## src/rtl/spi_adc_scanner.sv

```systemverilog
// spi_adc_scanner: multi-channel SPI ADC sequencer for MCP32xx-style parts.
// Walks the enabled channels of a latched mask, runs one cs_n frame per
// channel (start, SGL, address, null bit, DATA_W data bits) and emits each
// result as a tagged one-cycle o_valid pulse. Scans once or continuously.
//
// Optional build macro: SPI_ADC_SCANNER_THRESH_EN
//   When defined, adds input thresh and output above[NUM_CH-1:0]; each result
//   updates above[o_ch] <= (result >= thresh) in its o_valid cycle.
module spi_adc_scanner #(
    parameter int DATA_W  = 12,
    parameter int CH_W    = 3,
    parameter int CLK_DIV = 4,
    parameter bit SGL     = 1'b1
) (
    input  logic                    clk,
    input  logic                    reset,
    input  logic                    start,
    input  logic                    cont,
    input  logic [(1<<CH_W)-1:0]    ch_mask,
    input  logic                    miso,
    output logic                    sck,
    output logic                    mosi,
    output logic                    cs_n,
    output logic [DATA_W-1:0]       o_data,
    output logic [CH_W-1:0]         o_ch,
    output logic                    o_valid,
    output logic                    busy
`ifdef SPI_ADC_SCANNER_THRESH_EN
    ,
    input  logic [DATA_W-1:0]       thresh,
    output logic [(1<<CH_W)-1:0]    above
`endif
);

    localparam int NUM_CH     = 1 << CH_W;
    localparam int FRAME_BITS = 3 + CH_W + DATA_W;
    localparam int CNT_W      = $clog2(2 * CLK_DIV);
    localparam int BIT_W      = $clog2(FRAME_BITS);

    // Counter landmarks within a phase: end of a half bit, sck rise, end of a full bit.
    localparam logic [CNT_W-1:0] HALF_LAST = CNT_W'(CLK_DIV - 1);
    localparam logic [CNT_W-1:0] SCK_RISE  = CNT_W'(CLK_DIV);
    localparam logic [CNT_W-1:0] FULL_LAST = CNT_W'(2 * CLK_DIV - 1);
    localparam logic [BIT_W-1:0] BIT_LAST  = BIT_W'(FRAME_BITS - 1);

    typedef enum logic [2:0] {
        S_IDLE,
        S_SETUP,
        S_SHIFT,
        S_HOLD,
        S_GAP
    } state_t;

    // Returns {found, index} of the lowest set bit of m.
    function automatic logic [CH_W:0] lowest_set(input logic [NUM_CH-1:0] m);
        logic [CH_W:0] r;
        r = '0;
        for (int i = NUM_CH - 1; i >= 0; i--) begin
            if (m[i]) r = {1'b1, CH_W'(i)};
        end
        return r;
    endfunction

    // Returns {found, index} of the lowest set bit of m strictly above cur.
    function automatic logic [CH_W:0] next_set(input logic [NUM_CH-1:0] m,
                                               input logic [CH_W-1:0]   cur);
        logic [CH_W:0] r;
        r = '0;
        for (int i = NUM_CH - 1; i >= 0; i--) begin
            if (m[i] && (i > int'(cur))) r = {1'b1, CH_W'(i)};
        end
        return r;
    endfunction

    // Command bit driven on mosi for frame bit idx: start '1', SGL, address
    // MSB first; the null bit and all data bits are 0.
    function automatic logic cmd_bit(input logic [BIT_W-1:0] idx,
                                     input logic [CH_W-1:0]  ch);
        logic b;
        b = 1'b0;
        if (idx == '0) begin
            b = 1'b1;
        end else if (idx == BIT_W'(1)) begin
            b = SGL;
        end else begin
            for (int j = 0; j < CH_W; j++) begin
                if (idx == BIT_W'(CH_W + 1 - j)) b = ch[j];
            end
        end
        return b;
    endfunction

    state_t              state_q, state_d;
    logic [CNT_W-1:0]    cnt_q, cnt_d;
    logic [BIT_W-1:0]    bit_q, bit_d;
    logic [CH_W-1:0]     ch_q, ch_d;
    logic [NUM_CH-1:0]   mask_q, mask_d;
    logic [DATA_W-1:0]   shreg_q, shreg_d;

    logic                sck_q, sck_d;
    logic                mosi_q, mosi_d;
    logic                cs_n_q, cs_n_d;
    logic [DATA_W-1:0]   o_data_q, o_data_d;
    logic [CH_W-1:0]     o_ch_q, o_ch_d;
    logic                o_valid_q, o_valid_d;
    logic                busy_q, busy_d;

    logic [CH_W:0]       low_sel;
    logic [CH_W:0]       nxt_sel;

`ifdef SPI_ADC_SCANNER_THRESH_EN
    logic [NUM_CH-1:0]   above_q, above_d;
`endif

    // Sequencer next state: phase counters, channel walk and miso capture.
    always_comb begin
        state_d = state_q;
        cnt_d   = cnt_q;
        bit_d   = bit_q;
        ch_d    = ch_q;
        mask_d  = mask_q;
        shreg_d = shreg_q;
        low_sel = lowest_set(ch_mask);
        nxt_sel = next_set(mask_q, ch_q);

        case (state_q)
            S_IDLE: begin
                if (start && (ch_mask != '0)) begin
                    state_d = S_SETUP;
                    cnt_d   = '0;
                    mask_d  = ch_mask;
                    ch_d    = low_sel[CH_W-1:0];
                end
            end
            S_SETUP: begin
                if (cnt_q == HALF_LAST) begin
                    state_d = S_SHIFT;
                    cnt_d   = '0;
                    bit_d   = '0;
                end else begin
                    cnt_d = cnt_q + CNT_W'(1);
                end
            end
            S_SHIFT: begin
                // miso is taken on the same edge that raises sck. Every bit
                // is shifted in, so only the last DATA_W samples survive.
                if (cnt_q == HALF_LAST) shreg_d = {shreg_q[DATA_W-2:0], miso};
                if (cnt_q == FULL_LAST) begin
                    cnt_d = '0;
                    if (bit_q == BIT_LAST) state_d = S_HOLD;
                    else                   bit_d   = bit_q + BIT_W'(1);
                end else begin
                    cnt_d = cnt_q + CNT_W'(1);
                end
            end
            S_HOLD: begin
                if (cnt_q == HALF_LAST) begin
                    state_d = S_GAP;
                    cnt_d   = '0;
                end else begin
                    cnt_d = cnt_q + CNT_W'(1);
                end
            end
            S_GAP: begin
                if (cnt_q == FULL_LAST) begin
                    cnt_d = '0;
                    if (nxt_sel[CH_W]) begin
                        state_d = S_SETUP;
                        ch_d    = nxt_sel[CH_W-1:0];
                    end else if (cont && (ch_mask != '0)) begin
                        state_d = S_SETUP;
                        mask_d  = ch_mask;
                        ch_d    = low_sel[CH_W-1:0];
                    end else begin
                        state_d = S_IDLE;
                    end
                end else begin
                    cnt_d = cnt_q + CNT_W'(1);
                end
            end
            default: begin
                state_d = S_IDLE;
                cnt_d   = '0;
            end
        endcase
    end

    // Pin and result outputs, decoded from the next state so they register glitch-free.
    always_comb begin
        cs_n_d    = ~((state_d == S_SETUP) || (state_d == S_SHIFT) || (state_d == S_HOLD));
        sck_d     = (state_d == S_SHIFT) && (cnt_d >= SCK_RISE);
        mosi_d    = 1'b0;
        if (state_d == S_SETUP)      mosi_d = 1'b1;
        else if (state_d == S_SHIFT) mosi_d = cmd_bit(bit_d, ch_d);
        busy_d    = (state_d != S_IDLE);
        o_valid_d = (state_q == S_HOLD) && (state_d == S_GAP);
        o_data_d  = o_valid_d ? shreg_q : o_data_q;
        o_ch_d    = o_valid_d ? ch_q    : o_ch_q;
`ifdef SPI_ADC_SCANNER_THRESH_EN
        above_d   = above_q;
        if (o_valid_d) above_d[ch_q] = (shreg_q >= thresh);
`endif
    end

    // Control state and output registers with synchronous reset.
    always_ff @(posedge clk) begin
        if (reset) begin
            state_q   <= S_IDLE;
            cnt_q     <= '0;
            bit_q     <= '0;
            ch_q      <= '0;
            mask_q    <= '0;
            sck_q     <= 1'b0;
            mosi_q    <= 1'b0;
            cs_n_q    <= 1'b1;
            o_data_q  <= '0;
            o_ch_q    <= '0;
            o_valid_q <= 1'b0;
            busy_q    <= 1'b0;
`ifdef SPI_ADC_SCANNER_THRESH_EN
            above_q   <= '0;
`endif
        end else begin
            state_q   <= state_d;
            cnt_q     <= cnt_d;
            bit_q     <= bit_d;
            ch_q      <= ch_d;
            mask_q    <= mask_d;
            sck_q     <= sck_d;
            mosi_q    <= mosi_d;
            cs_n_q    <= cs_n_d;
            o_data_q  <= o_data_d;
            o_ch_q    <= o_ch_d;
            o_valid_q <= o_valid_d;
            busy_q    <= busy_d;
`ifdef SPI_ADC_SCANNER_THRESH_EN
            above_q   <= above_d;
`endif
        end
    end

    // Capture shift register; pure data, no reset needed.
    always_ff @(posedge clk) begin
        shreg_q <= shreg_d;
    end

    assign sck     = sck_q;
    assign mosi    = mosi_q;
    assign cs_n    = cs_n_q;
    assign o_data  = o_data_q;
    assign o_ch    = o_ch_q;
    assign o_valid = o_valid_q;
    assign busy    = busy_q;
`ifdef SPI_ADC_SCANNER_THRESH_EN
    assign above   = above_q;
`endif

endmodule

```

## config.mk

```make
export PLATFORM = asap7
export DESIGN_NAME = spi_adc_scanner
export DESIGN_NICKNAME = d
export VERILOG_FILES = /design/src/rtl/spi_adc_scanner.sv
export SDC_FILE = /design/constraint.sdc
export NUM_CORES = 1
export LEC_CHECK = 0
export BUFFER_PORTS_ARGS = -buffer_cell BUFx3_ASAP7_75t_R
export CORE_ASPECT_RATIO = 1.1
export CORE_MARGIN = 1.5
export CORE_UTILIZATION = 45
export CORNER = BC
export CTS_CLUSTER_DIAMETER = 25
export CTS_CLUSTER_SIZE = 12
export DETAILED_ROUTE_END_ITERATION = 12
export PLACE_DENSITY = 0.68
export SLEW_MARGIN = 20
export SYNTH_ARGS = -nofsm -noshare
export SYNTH_HDL_FRONTEND = slang
export SYNTH_SLANG_ARGS = --single-unit
```

## constraint.sdc

```tcl
# times in ps, capacitances in fF
create_clock -name clk -period 300 [get_ports clk]
set_clock_uncertainty 10 [all_clocks]
set_input_delay 45 -clock clk [delete_from_list [all_inputs] [get_ports clk]]
set_output_delay 45 -clock clk [all_outputs]
set_load 1 [all_outputs]
```

==> results by stage, run 1 <==
Synth:
- Summing every instance area after synthesis gives 40.4 um2.
- In this run, distinct cell masters in the synthesized netlist total 35.
- The post-synthesis instance total is 320.
- Counting every net in the synthesized netlist gives 333.
- Sequential cells were found to cover 38.2% of the synthesized design area.
- The number of synthesized register bits is 53.
- The per-instance average area after synthesis is 0.126 um2.
- For this run, the number of Yosys warnings is 1.
- The share of async-settable or async-resettable flops after synthesis is 0%.
- The dominant synthesized flop cell is DFFHQNx1_ASAP7_75t_R.

Route:
- The M3 wire length is 346 um.
- The routed wire length per instance is 1.68 um.
- After detailed routing, the number of remaining DRC violations is 0.
- The amount of wire on M4 after detailed routing is 40 um.
- For this block, the routed nets add up to 705 um of wire.
- The post-detailed-route via-to-cell ratio is 6.50.
- The count of nets left with antenna violations after detail routing is 0.
- The M2 routed wirelength after detailed routing is 292 um.
- The length of the first detailed-routing pass in iterations is 4.
- The first routing iteration left 60 violations.
- The detailed-route via count is 2724.

Cells and area:
- At the end of the flow, the number of nets in the layout was 359.
- The repair_antennas step left the layout with diodes totalling 0.
- The area added between synthesis and finish is 11.5%.
- The total non-filler cell area in the finished layout is 45.1 um2.
- Cells with a size suffix above 1 make up 33.1% of the layout.
- In the layout the commonest cells are 53 x DFFHQNx1_ASAP7_75t_R, 46 x INVx1_ASAP7_75t_R, 35 x BUFx3_ASAP7_75t_R, 34 x NAND2x1_ASAP7_75t_R, 24 x OA211x2_ASAP7_75t_R.
- The share of the core filled with cells in the final layout is 51.4%.
- The most frequent standard cell in the layout excluding fill and tap cells is DFFHQNx1_ASAP7_75t_R.

Pwr:
- The share of total power dissipated in the clock network is 28.4%.
- Summed over all nets, the switching power comes to 141 uW.
- The worst-case IR drop observed on VDD is 0.00352 V.
- The power share of the sequential group is 58.2%.
- The switching part of the total is 29.3%.
- The share of total power dissipated in combinational logic is 13.4%.
- For this design the static power due to leakage is 28.9 nW.
- In this run the power density over the cells is 10700 nW/um2.
- The post-route total power is 480 uW.
- The internal power of the cells totals 340 uW.

Worst setup path:
- The largest fanout of any net on the critical path is 7.
- In this run the critical register-to-register path is launched from cnt_q[0].
- Data on the critical path is required at its endpoint by 329 ps.
- In this run the register-to-register setup slack is 45 ps.
- The critical path in this run is classified as reg2reg.
- The endpoint of the most critical register-to-register path is mosi.
- The worst setup path is launched from a flop.
- The arrival time at the worst endpoint is 284 ps.
- The category of the worst setup path capture point is a flop.
- The number of cells on the worst reg-to-reg path is 8.

Global route:
- Global routing finished with a remaining overflow of 0.
- Entering global routing, the biggest net connects 31 pins.
- Global routing consumed, over all layers together, 5.55% of the routing resources.
- The via count of the first global-routing pass is 2508.
- The first global-routing pass estimated 1.16 mm of wire.

STA:
- Setup repair after global routing left no endpoint under its margin.
- Timing would allow up to 3920 MHz.
- After routing, the total negative slack on setup checks comes to 0 ps.
- Headroom to the max-slew limit came out at 77.9%.
- The slew of the pin with the lowest slew margin is 70.6 ps.
- The final period demand of the worst path is 255 ps.
- Of the available clock period, the critical path in the final layout requires 85.1%.
- The count of endpoints failing setup in the final report is 0.
- The final number of hold-violating endpoints is 0.
- The max-slew violation total from the final report is 0.

Worst hold path:
- The path class of the lowest-slack min-delay path is in2reg.
- The startpoint of the lowest-slack hold path is reset.
- The worst hold path depth is 2.
- The sink of the worst hold path is bit_q[4].

CTS:
- The number of clock buffers added by TritonCTS is 5.
- The master cell of the clock root buffer is BUFx2_ASAP7_75t_R.
- In this run the post-CTS setup repair buffer count came out at 0.
- The number of clock sinks is 53.
- The TritonCTS clock tree is built.
- In this run the number of H-tree levels came out at 2.
- In this run the deepest clock path goes through 2 buffers.
- The clock-pin slew on the worst setup and hold paths is 41 ps.
- The number of gates resized after CTS was 0.
- The clock latency of the later-clocked register in the worst-skew pair is 46 ps.

Die:
- The initial cell density of the core is 46.1%.
- The die is 12.0 um wide.
- The number of placement rows is 36.
- The area of the die is 156 um2.
- The die is 12.9 um tall.
- In this run the count of I/O pins placed on the die edge is 33.
- The total core area is 87.7 um2.

Place:
- At the end of routability-driven placement, the weighted congestion stood at 0.529.
- In this run the cell area measured after placement is 43.9 um2.
- The HPWL after detailed placement is 517 um.
- Port buffering added 32 buffers.

Status:
- The flow ran to the end, and the final reports show no timing, DRC or antenna violations.

Job:
- The max-cap check violation count is 0.
==> critical path, stage by stage, from the launching register on <==
cell	delay, ps
DFFHQNx1_ASAP7_75t_R	60
OR4x1_ASAP7_75t_R	38
OR5x2_ASAP7_75t_R	50
NOR3x2_ASAP7_75t_R	15
AO21x1_ASAP7_75t_R	17
AO21x2_ASAP7_75t_R	14
AND3x1_ASAP7_75t_R	18
OA21x2_ASAP7_75t_R	16
OR3x2_ASAP7_75t_R	11
==> repair_timing <==
| item | CTS | global route |
|---|---|---|
| hold buffers | 1 | 0 |
| endpoints found under the setup margin | 0 | 0 |
| hold endpoints to repair | 1 | 0 |
==> per-stage QoR <==
| stage | setup WS (ps) | hold WS, ps | instances |
|---|---|---|---|
| 6_report | 44.7 | 3.96 | 419 |
| 5_1_grt | 39.1 | 2.97 | 419 |
| 4_1_cts | 44.8 | 3.67 | 419 |
| 3_5_place_dp | 46.8 | 27.8 | 410 |
| 3_3_place_gp | 48.3 | 27.7 | 410 |
| 2_1_floorplan | 58.3 | 26.5 | 320 |
==> cell type report <==
class                      count  area, um2
tap                           72       2.10
clock buffer                   5      0.365
clock inverter                 3      0.773
sequential                    53       15.5
multi-input combinational    203       21.2
timing repair buffer          36       3.13
fill                         459       42.6
inverter                      47       2.07
==> worst max-delay path by stage <==
| stage | startpoint | to | slack, ps | cells after the start |
|---|---|---|---|---|
| after global routing | cnt_q[0] | mosi | 39 | 8 |
| after CTS | cnt_q[0] | mosi | 45 | 8 |
| final | cnt_q[0] | mosi | 45 | 8 |
| after global placement | cnt_q[0] | mosi | 48 | 8 |
| after detailed placement | cnt_q[0] | mosi | 47 | 8 |
| after floorplan | cnt_q[0] | mosi | 58 | 9 |
==> cell usage after synthesis (2+ instances only) <==
| cell type | instances | area (um2) |
|---|---|---|
| BUFx3_ASAP7_75t_R | 3 | 0.262 |
| BUFx2_ASAP7_75t_R | 8 | 0.583 |
| INVx1_ASAP7_75t_R | 46 | 2.01 |
| AO21x1_ASAP7_75t_R | 14 | 1.22 |
| NOR2x1_ASAP7_75t_R | 16 | 1.40 |
| NAND2x1_ASAP7_75t_R | 34 | 2.97 |
| BUFx6f_ASAP7_75t_R | 6 | 0.875 |
| AOI21x1_ASAP7_75t_R | 20 | 2.33 |
| OA211x2_ASAP7_75t_R | 24 | 2.80 |
| OA21x2_ASAP7_75t_R | 15 | 1.53 |
| OR2x2_ASAP7_75t_R | 2 | 0.175 |
| OR3x1_ASAP7_75t_R | 11 | 0.962 |
| OR3x2_ASAP7_75t_R | 3 | 0.306 |
| AOI211x1_ASAP7_75t_R | 4 | 0.700 |
| AO22x1_ASAP7_75t_R | 3 | 0.394 |
| DFFHQNx1_ASAP7_75t_R | 53 | 15.5 |
| OR4x1_ASAP7_75t_R | 7 | 0.714 |
| OAI21x1_ASAP7_75t_R | 5 | 0.583 |
| AND4x1_ASAP7_75t_R | 3 | 0.306 |
| AND2x2_ASAP7_75t_R | 17 | 1.49 |
| XNOR2x2_ASAP7_75t_R | 2 | 0.321 |
| AND3x1_ASAP7_75t_R | 8 | 0.700 |
| AO221x1_ASAP7_75t_R | 2 | 0.292 |
| NAND3x1_ASAP7_75t_R | 2 | 0.321 |
| OR3x4_ASAP7_75t_R | 2 | 0.262 |
==> cells by family (layout without fill, tap and decap cells) <==
group                     after synthesis  count (layout)  share of synthesized area (%)
AOI/OAI and AO/OA                      93              93                           26.5
xor gates and xnor gates                2               2                          0.793
buffers and inverters                  64              91                           9.37
DFF                                    53              53                           38.2
and+or+nand+nor                       108             108                           25.1
==> flip-flops by register name, indices dropped and copies added, names as in the netlist <==
name	cells
o_ch	3
shreg_q	12
cnt_q	3
bit_q	5
state_q	3
o_valid	1
sck	1
o_data	12
ch_q	3
mask_q	7
mosi	1
cs_n	1
busy	1
==> routing by layer <==
layer	GRT usage (%)	share of wire, %	up-vias
M1	-	-	1135
M4	1.30	5.7	30
M6	0	0	0
M2	12.5	41	1443
M5	2.07	3.7	0
M3	11.1	49	116
M7	0	0	-
==> power groups by stage <==
| stage | Sequential [mW] | Clock (mW) | Combinational, mW |
|---|---|---|---|
| after global routing | 0.281 | 0.147 | 0.0670 |
| final | 0.280 | 0.136 | 0.0644 |
| after global placement | 0.290 | 0 | 0.0639 |
| after detailed placement | 0.290 | 0 | 0.0639 |
| after floorplan | 0.287 | 0 | 0.0564 |
| after CTS | 0.280 | 0.139 | 0.0645 |
No activity file was read; power rests on OpenSTA's default activity.
==> run 2: changes to the inputs <==
--- a/config.mk
+++ b/config.mk
@@ -5,8 +5,7 @@
 export SDC_FILE = /design/constraint.sdc
 export NUM_CORES = 1
 export LEC_CHECK = 0
-export BUFFER_PORTS_ARGS = -buffer_cell BUFx3_ASAP7_75t_R
-export CORE_ASPECT_RATIO = 1.1
+export BUFFER_PORTS_ARGS = -buffer_cell BUFx2_ASAP7_75t_R
 export CORE_MARGIN = 1.5
 export CORE_UTILIZATION = 45
 export CORNER = BC
==> run 2 against run 1 <==
  * Final cell count decreased by 0.72%
  * First-iteration DRC count decreased by 68%
  * Die area about the same
  * Global-route usage about the same
  * Sequential power about the same
  * Routed wire length decreased by 0.99%
  * Non-clock buffer count increased by 1
  * Worst hold slack improved by 5.7 ps
  * Worst setup slack got worse by 0.074 ps
  * Via count decreased by 1.5%
  * Register-to-register slack about the same
  * Clock power decreased by 5%
  * Largest power group unchanged
==> results by stage, run 2 (synthesized netlist as in run 1, its figures left out) <==
Status:
- The run finished with clean final reports.

STA:
- After layout, the minimum clock period comes to 255 ps.
- In this run the tightest slew margin relative to its limit is 78.5%.
- Across all hold checks on the routed design, the worst slack comes to 9.65 ps.
- Setup slack on the critical path of the routed design comes to 44.7 ps.
- The max-slew violation total from the final report is 0.
- Based on the critical path, the design can be clocked at up to 3920 MHz.
- The final number of hold-violating endpoints came to 0.
- For the pin with the worst max-slew slack, the measured transition is 68.8 ps.
- Setup violations remaining at the end of the flow were counted as 0.
- The period utilization is 85.1%.
- Setup repair after global routing left no endpoint under its margin.
- In the final timing run, aggregate negative setup slack is 0 ps.

Worst setup path:
- The worst register-to-register path ends at mosi.
- The worst setup path is captured at a flop.
- Along the worst path, the maximum fanout reaches 7.
- The cell depth of the worst flop-to-flop path is 8.
- STA puts the critical path data arrival time at 283 ps.
- For this run, the slowest stage of the critical path takes 59 ps.
- The register-to-register setup slack is 45 ps.
- The most critical setup path has its startpoint at cnt_q[0].
- The kind of launch point of the worst setup path is a flop.
- The worst register-to-register path begins at cnt_q[0].
- The startpoint-to-endpoint class of the critical path is reg2reg.
- Walking the worst path, the cells encountered are OR4x1 -> OR5x2 -> NOR3x2 -> AO21x1 -> AO21x2 -> AND3x1 -> OA21x2 -> OR3x2.
- The required time of the critical path is 327 ps.
- The cell depth of the worst setup path is 8.
- The family with the most delay on the worst path is simple AND/OR/NAND/NOR gates.
- The critical path contains buffers and inverters numbering 0 combined.
- On the critical path, the stage with the largest delay is an instance of DFFHQNx1_ASAP7_75t_R.
- The critical path ends at mosi.

Die:
- Once the floorplan was initialized, standard cells occupied 46.6% of the core.
- From left edge to right edge, the die measures 12.5 um.
- The floorplan has 34 rows.
- Measured along the y axis, the die boundary spans 12.5 um.
- The number of ports placed on the die boundary is 33.
- The floorplan step defined a die boundary enclosing 156 um2.
- The core region is 86.8 um2.

Cells and area:
- 0 antenna diodes ended up in the layout.
- The most frequent standard cell in the layout excluding fill and tap cells is DFFHQNx1_ASAP7_75t_R.
- The fraction of final layout cells with drive strength greater than 1 is 33.3%.
- The number of nets in the layout is 360.
- In the layout the commonest cells are 53 x DFFHQNx1_ASAP7_75t_R, 46 x INVx1_ASAP7_75t_R, 38 x BUFx2_ASAP7_75t_R, 34 x NAND2x1_ASAP7_75t_R, 24 x OA211x2_ASAP7_75t_R.
- Relative to the synthesized area, the layout overhead comes to 9.62%.

CTS:
- The H-tree depth reported by CTS is 2.
- The tree is rooted in a BUFx2_ASAP7_75t_R.
- After clock tree synthesis, the clock-pin slew on the worst setup and hold paths is 40 ps.
- The clock latency of the later-clocked register in the worst-skew pair is 45 ps.
- TritonCTS built the clock tree.
- Counting along the longest clock path gives a buffer depth of 2.
- The number of gates given a new drive strength after cts is 0.
- The number of clock sinks is 53.
- The setup fix buffers added after clock tree synthesis is 0.
- Buffers inserted during clock tree synthesis total 5.

Worst hold path:
- The path class of the lowest-slack min-delay path is in2reg.

Pwr:
- For this design the ratio of total power to cell area is 10600 nW/um2.
- The internal portion of the total power is 335 uW.
- In this run, the combinational gates consume 13.3% of the power.
- Sequential cells burn 59.4% of the power.
- The analysis attributes to net switching a power of 136 uW.
- The switching part of the total is 28.8%.
- The proportion of power drawn by the clock network is 27.3%.
- The analysis attributes to cell leakage a power of 28.1 nW.
- Across the VDD grid, the largest voltage drop is 0.00341 V.

Global route:
- The first global-routing pass estimated 1.15 mm of wire.
- The total overflow left after global routing is 0.
- Entering global routing, the biggest net connects 31 pins.
- The via count of the first global-routing pass was 2514.
- In the global route stage, overall resource usage came out at 5.59%.

Route:
- The detailed-route via count is 2683.
- Dividing the detail-routed wire length by the instance count gives 1.68 um.
- The number of design rule violations left after detail routing is 0.
- For this block, the routed nets add up to 698 um of wire.
- Dividing the detail-routed via count by the number of cells gives 6.45.
- Once detail routing completed, the nets flagged for antenna violations numbered 0.
- For this block, the initial DRC count from the detailed router was 19.
- The first TritonRoute pass finished after 2 iterations.

Place:
- Routability-driven placement finished with a final weighted congestion of 0.553.
- The post-DP HPWL is 515 um.
- The setup slack at placement is 46.8 ps.
- The number of I/O port buffers is 32.

Job:
- The tool flagged a number of max-cap violations equal to 0.
==> run 2: changes by cell type in the layout (fill, tap and decap cells not counted) <==
cell                      delta
BUFx3_ASAP7_75t_R           -31
CKINVDCx6p67_ASAP7_75t_R     -1
BUFx2_ASAP7_75t_R           +32
INVx5_ASAP7_75t_R            -1
INVx6_ASAP7_75t_R            +1
INVx3_ASAP7_75t_R            +1
==> run 2: routing by layer <==
layer	wire (um)	vias to the layer above	track usage, %
M1	-	1137	-
M4	45	31	1.64
M5	23	0	1.66
M6	0	0	0
M7	0	-	0
M2	294	1399	13.2
M3	334	116	10.7
==> run 2: stage by stage <==
stage | util, % | power (mW) | instance area, um2 | instances
floorplan | - | 0.343 | 40.4 | 320
global placement | 50.0 | 0.352 | 43.4 | 407
detailed placement | 50.0 | 0.352 | 43.4 | 407
CTS | 51.0 | 0.474 | 44.3 | 415
global route | 51.1 | 0.484 | 44.3 | 416
finish | 51.1 | 0.471 | 44.3 | 416
==> run 2: final cells by class <==
type,count,area (um2)
well taps,68,1.98
flip-flops and latches,53,15.5
clock inverters,3,0.510
multi-input cells,203,21.2
inverters,47,2.07
clock buffers,5,0.365
repair buffers,37,2.76
fillers,460,42.4
==> run 2: worst min-delay path by stage <==
stage / from / endpoint / slack, ps / cells past startpoint
2_1_floorplan: shreg_q[11] / shreg_q[11] / 27 / 1
3_3_place_gp: shreg_q[11] / shreg_q[11] / 28 / 1
3_5_place_dp: shreg_q[11] / shreg_q[11] / 28 / 1
4_1_cts: miso / shreg_q[0] / 0.5 / 2
5_1_grt: ch_mask[4] / mask_q[4] / 6 / 2
6_report: ch_mask[4] / mask_q[4] / 10 / 2
==> run 2: power groups by stage <==
stage          Clock, mW  Combinational, mW  Sequential (mW)
2_1_floorplan          0             0.0564            0.287
3_3_place_gp           0             0.0619            0.290
3_5_place_dp           0             0.0618            0.290
4_1_cts            0.132             0.0622            0.280
5_1_grt            0.138             0.0655            0.281
6_report           0.129             0.0624            0.280
==> run 2: what timing repair did <==
item	in CTS	in global routing
hold buffers	0	1
hold endpoints to repair	0	1
setup endpoints to repair	0	0
==> run 3: changes to the inputs <==
--- a/config.mk
+++ b/config.mk
@@ -12,7 +12,7 @@
 export CTS_CLUSTER_DIAMETER = 25
 export CTS_CLUSTER_SIZE = 12
 export DETAILED_ROUTE_END_ITERATION = 12
-export PLACE_DENSITY = 0.68
+export PLACE_DENSITY = 0.71
 export SLEW_MARGIN = 20
 export SYNTH_ARGS = -nofsm -noshare
 export SYNTH_HDL_FRONTEND = slang
==> constraint.sdc (replaced) <==
# times in ps, capacitances in fF
create_clock -name clk -period 220 [get_ports clk]
set_clock_uncertainty 10 [all_clocks]
set_input_delay 33 -clock clk [delete_from_list [all_inputs] [get_ports clk]]
set_output_delay 33 -clock clk [all_outputs]
set_load 1 [all_outputs]
==> run 3 against run 2 <==
  * The flow now finishes with violations (negative setup slack)
  * Final cell count rose by 13%
  * First-iteration DRC count increased by 140%
  * Non-clock buffer count grew 55
  * Fmax increased by 11%
  * Clock power grew 43%
  * Count of clock-buffer cells in the layout unchanged
==> results by stage, run 3 (synthesized netlist as in run 1, its figures left out) <==
Die:
- The core region is 86.8 um2.
- Row generation in the floorplan step produced 34 rows.
- The die covers 156 um2.
- Measured along the x axis, the die boundary spans 12.5 um.
- Once the floorplan was initialized, standard cells occupied 46.6% of the core.
- For this design the top-level I/O count stands at 33.
- The vertical die dimension is 12.5 um.

STA:
- Setup repair after global routing could not meet its margin everywhere.
- The final period demand of the worst path is 229 ps.
- The worst path uses 104% of the clock period.
- The final number of hold-violating endpoints came to 0.
- The max-slew violation total from the final report is 0.
- The post-route worst hold slack is 3.36 ps.
- For the pin with the worst max-slew slack, the measured transition is 64.1 ps.
- The final worst setup slack is -9.22 ps.
- Setup violations remaining at the end of the flow were counted as 1.
- Timing would allow up to 4360 MHz.
- In this run the tightest slew margin relative to its limit is 80.0%.

Global route:
- For this run the aggregate overflow at the end of global routing stands at 0.
- The pin count of the biggest net entering global routing is 27.
- The first global-routing pass estimated 1.23 mm of wire.
- Global routing used 5.98% of the available tracks.
- The via count of the first global-routing pass is 2866.

Cells and area:
- The total non-filler cell area in the finished layout is 49.9 um2.
- The most frequent standard cell in the layout excluding fill and tap cells is BUFx3_ASAP7_75t_R.
- The antenna diode count is 0.
- Relative to the synthesized area, the layout overhead comes to 23.4%.
- The number of nets in the layout is 415.
- The top cell types in the final layout, fill and taps aside, are 52 x BUFx3_ASAP7_75t_R, 51 x DFFHQNx1_ASAP7_75t_R, 45 x INVx1_ASAP7_75t_R, 42 x BUFx2_ASAP7_75t_R, 30 x NAND2x1_ASAP7_75t_R.
- The post-route netlist has 44.9% of its cells at a drive strength greater than 1.
- The filler-free cell count of the finished design is 471.

Worst hold path:
- The path class of the lowest-slack min-delay path is in2reg.

Pwr:
- For this design the ratio of total power to cell area is 13500 nW/um2.
- For this design the static power due to leakage is 35.5 nW.
- IR analysis of the VDD net gives a maximum drop of 0.00452 V.

Place:
- The number of placed cells counting well taps is 454.
- The weighted congestion reported at the end of routability-driven placement is 0.565.
- The cell area after placement is 47.9 um2.
- The HPWL after detailed placement is 578 um.
- Input and output buffers added on the ports amount to 32.

CTS:
- The master cell of the clock root buffer is BUFx2_ASAP7_75t_R.
- TritonCTS built the clock tree.
- In this run the deepest clock path goes through 2 buffers.
- The H-tree depth reported by CTS is 2.
- Clock-pin slew was measured on the worst setup and hold paths at 40 ps.
- The clock latency of the later-clocked register in the worst-skew pair is 46 ps.
- TritonCTS created 5 clock buffers.
- The number of clock sinks is 53.

Worst setup path:
- The category of the worst setup path capture point is a flop.
- The cell at the slowest stage of the critical path is DFFHQNx1_ASAP7_75t_R.
- On the worst path, the slowest cell contributes a delay of 49 ps.
- Along the worst path, the maximum fanout reaches 4.
- The required time of the critical path is 248 ps.
- The critical path in this run is classified as reg2reg.
- The kind of launch point of the worst setup path is a flop.
- The arrival time at the worst endpoint is 257 ps.
- Among cell families on the critical path, the largest total delay comes from simple AND/OR/NAND/NOR gates.
- Traced cell by cell, the critical path runs through OR4x1 -> OR5x2 -> NOR3x2 -> AO21x1 -> AO21x2 -> AND3x1 -> OA21x2 -> OR3x2.
- The critical path contains buffers and inverters numbering 0 combined.

Route:
- For this block, the initial DRC count from the detailed router was 46.
- After detailed routing, the average wire length per cell comes to 1.57 um.
- The count of nets left with antenna violations after detail routing is 0.
- Dividing the detail-routed via count by the number of cells gives 6.30.
- The first TritonRoute pass finished after 4 iterations.
- The routed design uses 51 um of M4 wire.
- After detailed routing, the M3 layer carries 373 um of wire.
- The M2 routed wirelength after detailed routing is 292 um.
- The total detailed-routing wirelength is 741 um.
- For this run, design rule violations remaining after detail routing come to 0.
- The routed layout has 2967 vias.

Status:
- The flow ran to the end, but the final reports show violations.
- The checks that failed: negative setup slack.

Job:
- The max-cap check violation count is 0.
-- run 3: changes by cell type in the layout (fill, tap and decap cells not counted), moves of 2 or more --
cell | previous run | this run
BUFx2_ASAP7_75t_R | 38 | 42
NAND2x2_ASAP7_75t_R | 0 | 4
AND3x2_ASAP7_75t_R | 0 | 2
DFFHQNx1_ASAP7_75t_R | 53 | 51
DFFHQNx2_ASAP7_75t_R | 0 | 2
BUFx6f_ASAP7_75t_R | 0 | 3
AND3x1_ASAP7_75t_R | 8 | 6
NAND2x1_ASAP7_75t_R | 34 | 30
BUFx3_ASAP7_75t_R | 4 | 52
-- run 3: layout make-up --
type	instances	area, um2
clock inverters	3	0.758
well taps	68	1.98
multi-input cells	203	21.6
clock buffers	5	0.365
flip-flops and latches	53	15.5
inverters	47	2.08
repair buffers	92	7.68
fillers	466	36.8
-- run 3: worst paths after layout --
kind                                   from          end  slack [ps]  cells after the start
worst max-delay path               cnt_q[1]         mosi          -9                      8
worst max register to register     cnt_q[1]         mosi          -9                      8
worst min-delay path                  reset      ch_q[1]           3                      3
worst min register to register  shreg_q[11]  shreg_q[11]          29                      1
-- run 3: worst register-to-register path: stages, from the launching register on --
cell,delay (ps)
DFFHQNx1_ASAP7_75t_R,49
OR4x1_ASAP7_75t_R,33
OR5x2_ASAP7_75t_R,46
NOR3x2_ASAP7_75t_R,11
AO21x1_ASAP7_75t_R,14
AO21x2_ASAP7_75t_R,14
AND3x1_ASAP7_75t_R,19
OA21x2_ASAP7_75t_R,16
OR3x2_ASAP7_75t_R,11
-- run 3: stage by stage --
step	setup slack [ps]	utilization [%]	TNS [ps]	power, mW
2_1_floorplan	-14.5	-	-73.5	0.472
3_3_place_gp	-9.87	55.2	-77.7	0.499
3_5_place_dp	-13.0	55.2	-72.9	0.499
4_1_cts	-10.4	57.2	-58.7	0.677
5_1_grt	-15.5	57.5	-15.8	0.692
6_report	-9.22	57.5	-9.22	0.675
-- run 3: power by group --
group	internal (mW)	leakage, nW	switching [mW]
logic	0.0582	26.7	0.0529
clock network	0.0471	0.503	0.138
registers	0.372	8.30	0.00668
-- run 3: repair_timing --
item                       in CTS  in global routing
hold endpoints to repair        4                  0
resized for setup               1                  6
setup buffers                   2                  2
setup endpoints to repair       9                 10
pin swaps                       0                  0
hold buffers                    5                  0
-- run 3: routing by layer --
layer  vias up  track usage, %  part of all wire (%)
M7           -               0                     0
M6           0               0                     0
M2        1567            13.0                    39
M1        1247               -                     -
M3         128            12.6                    50
M4          25            1.77                   6.9
M5           0            1.61                   3.2
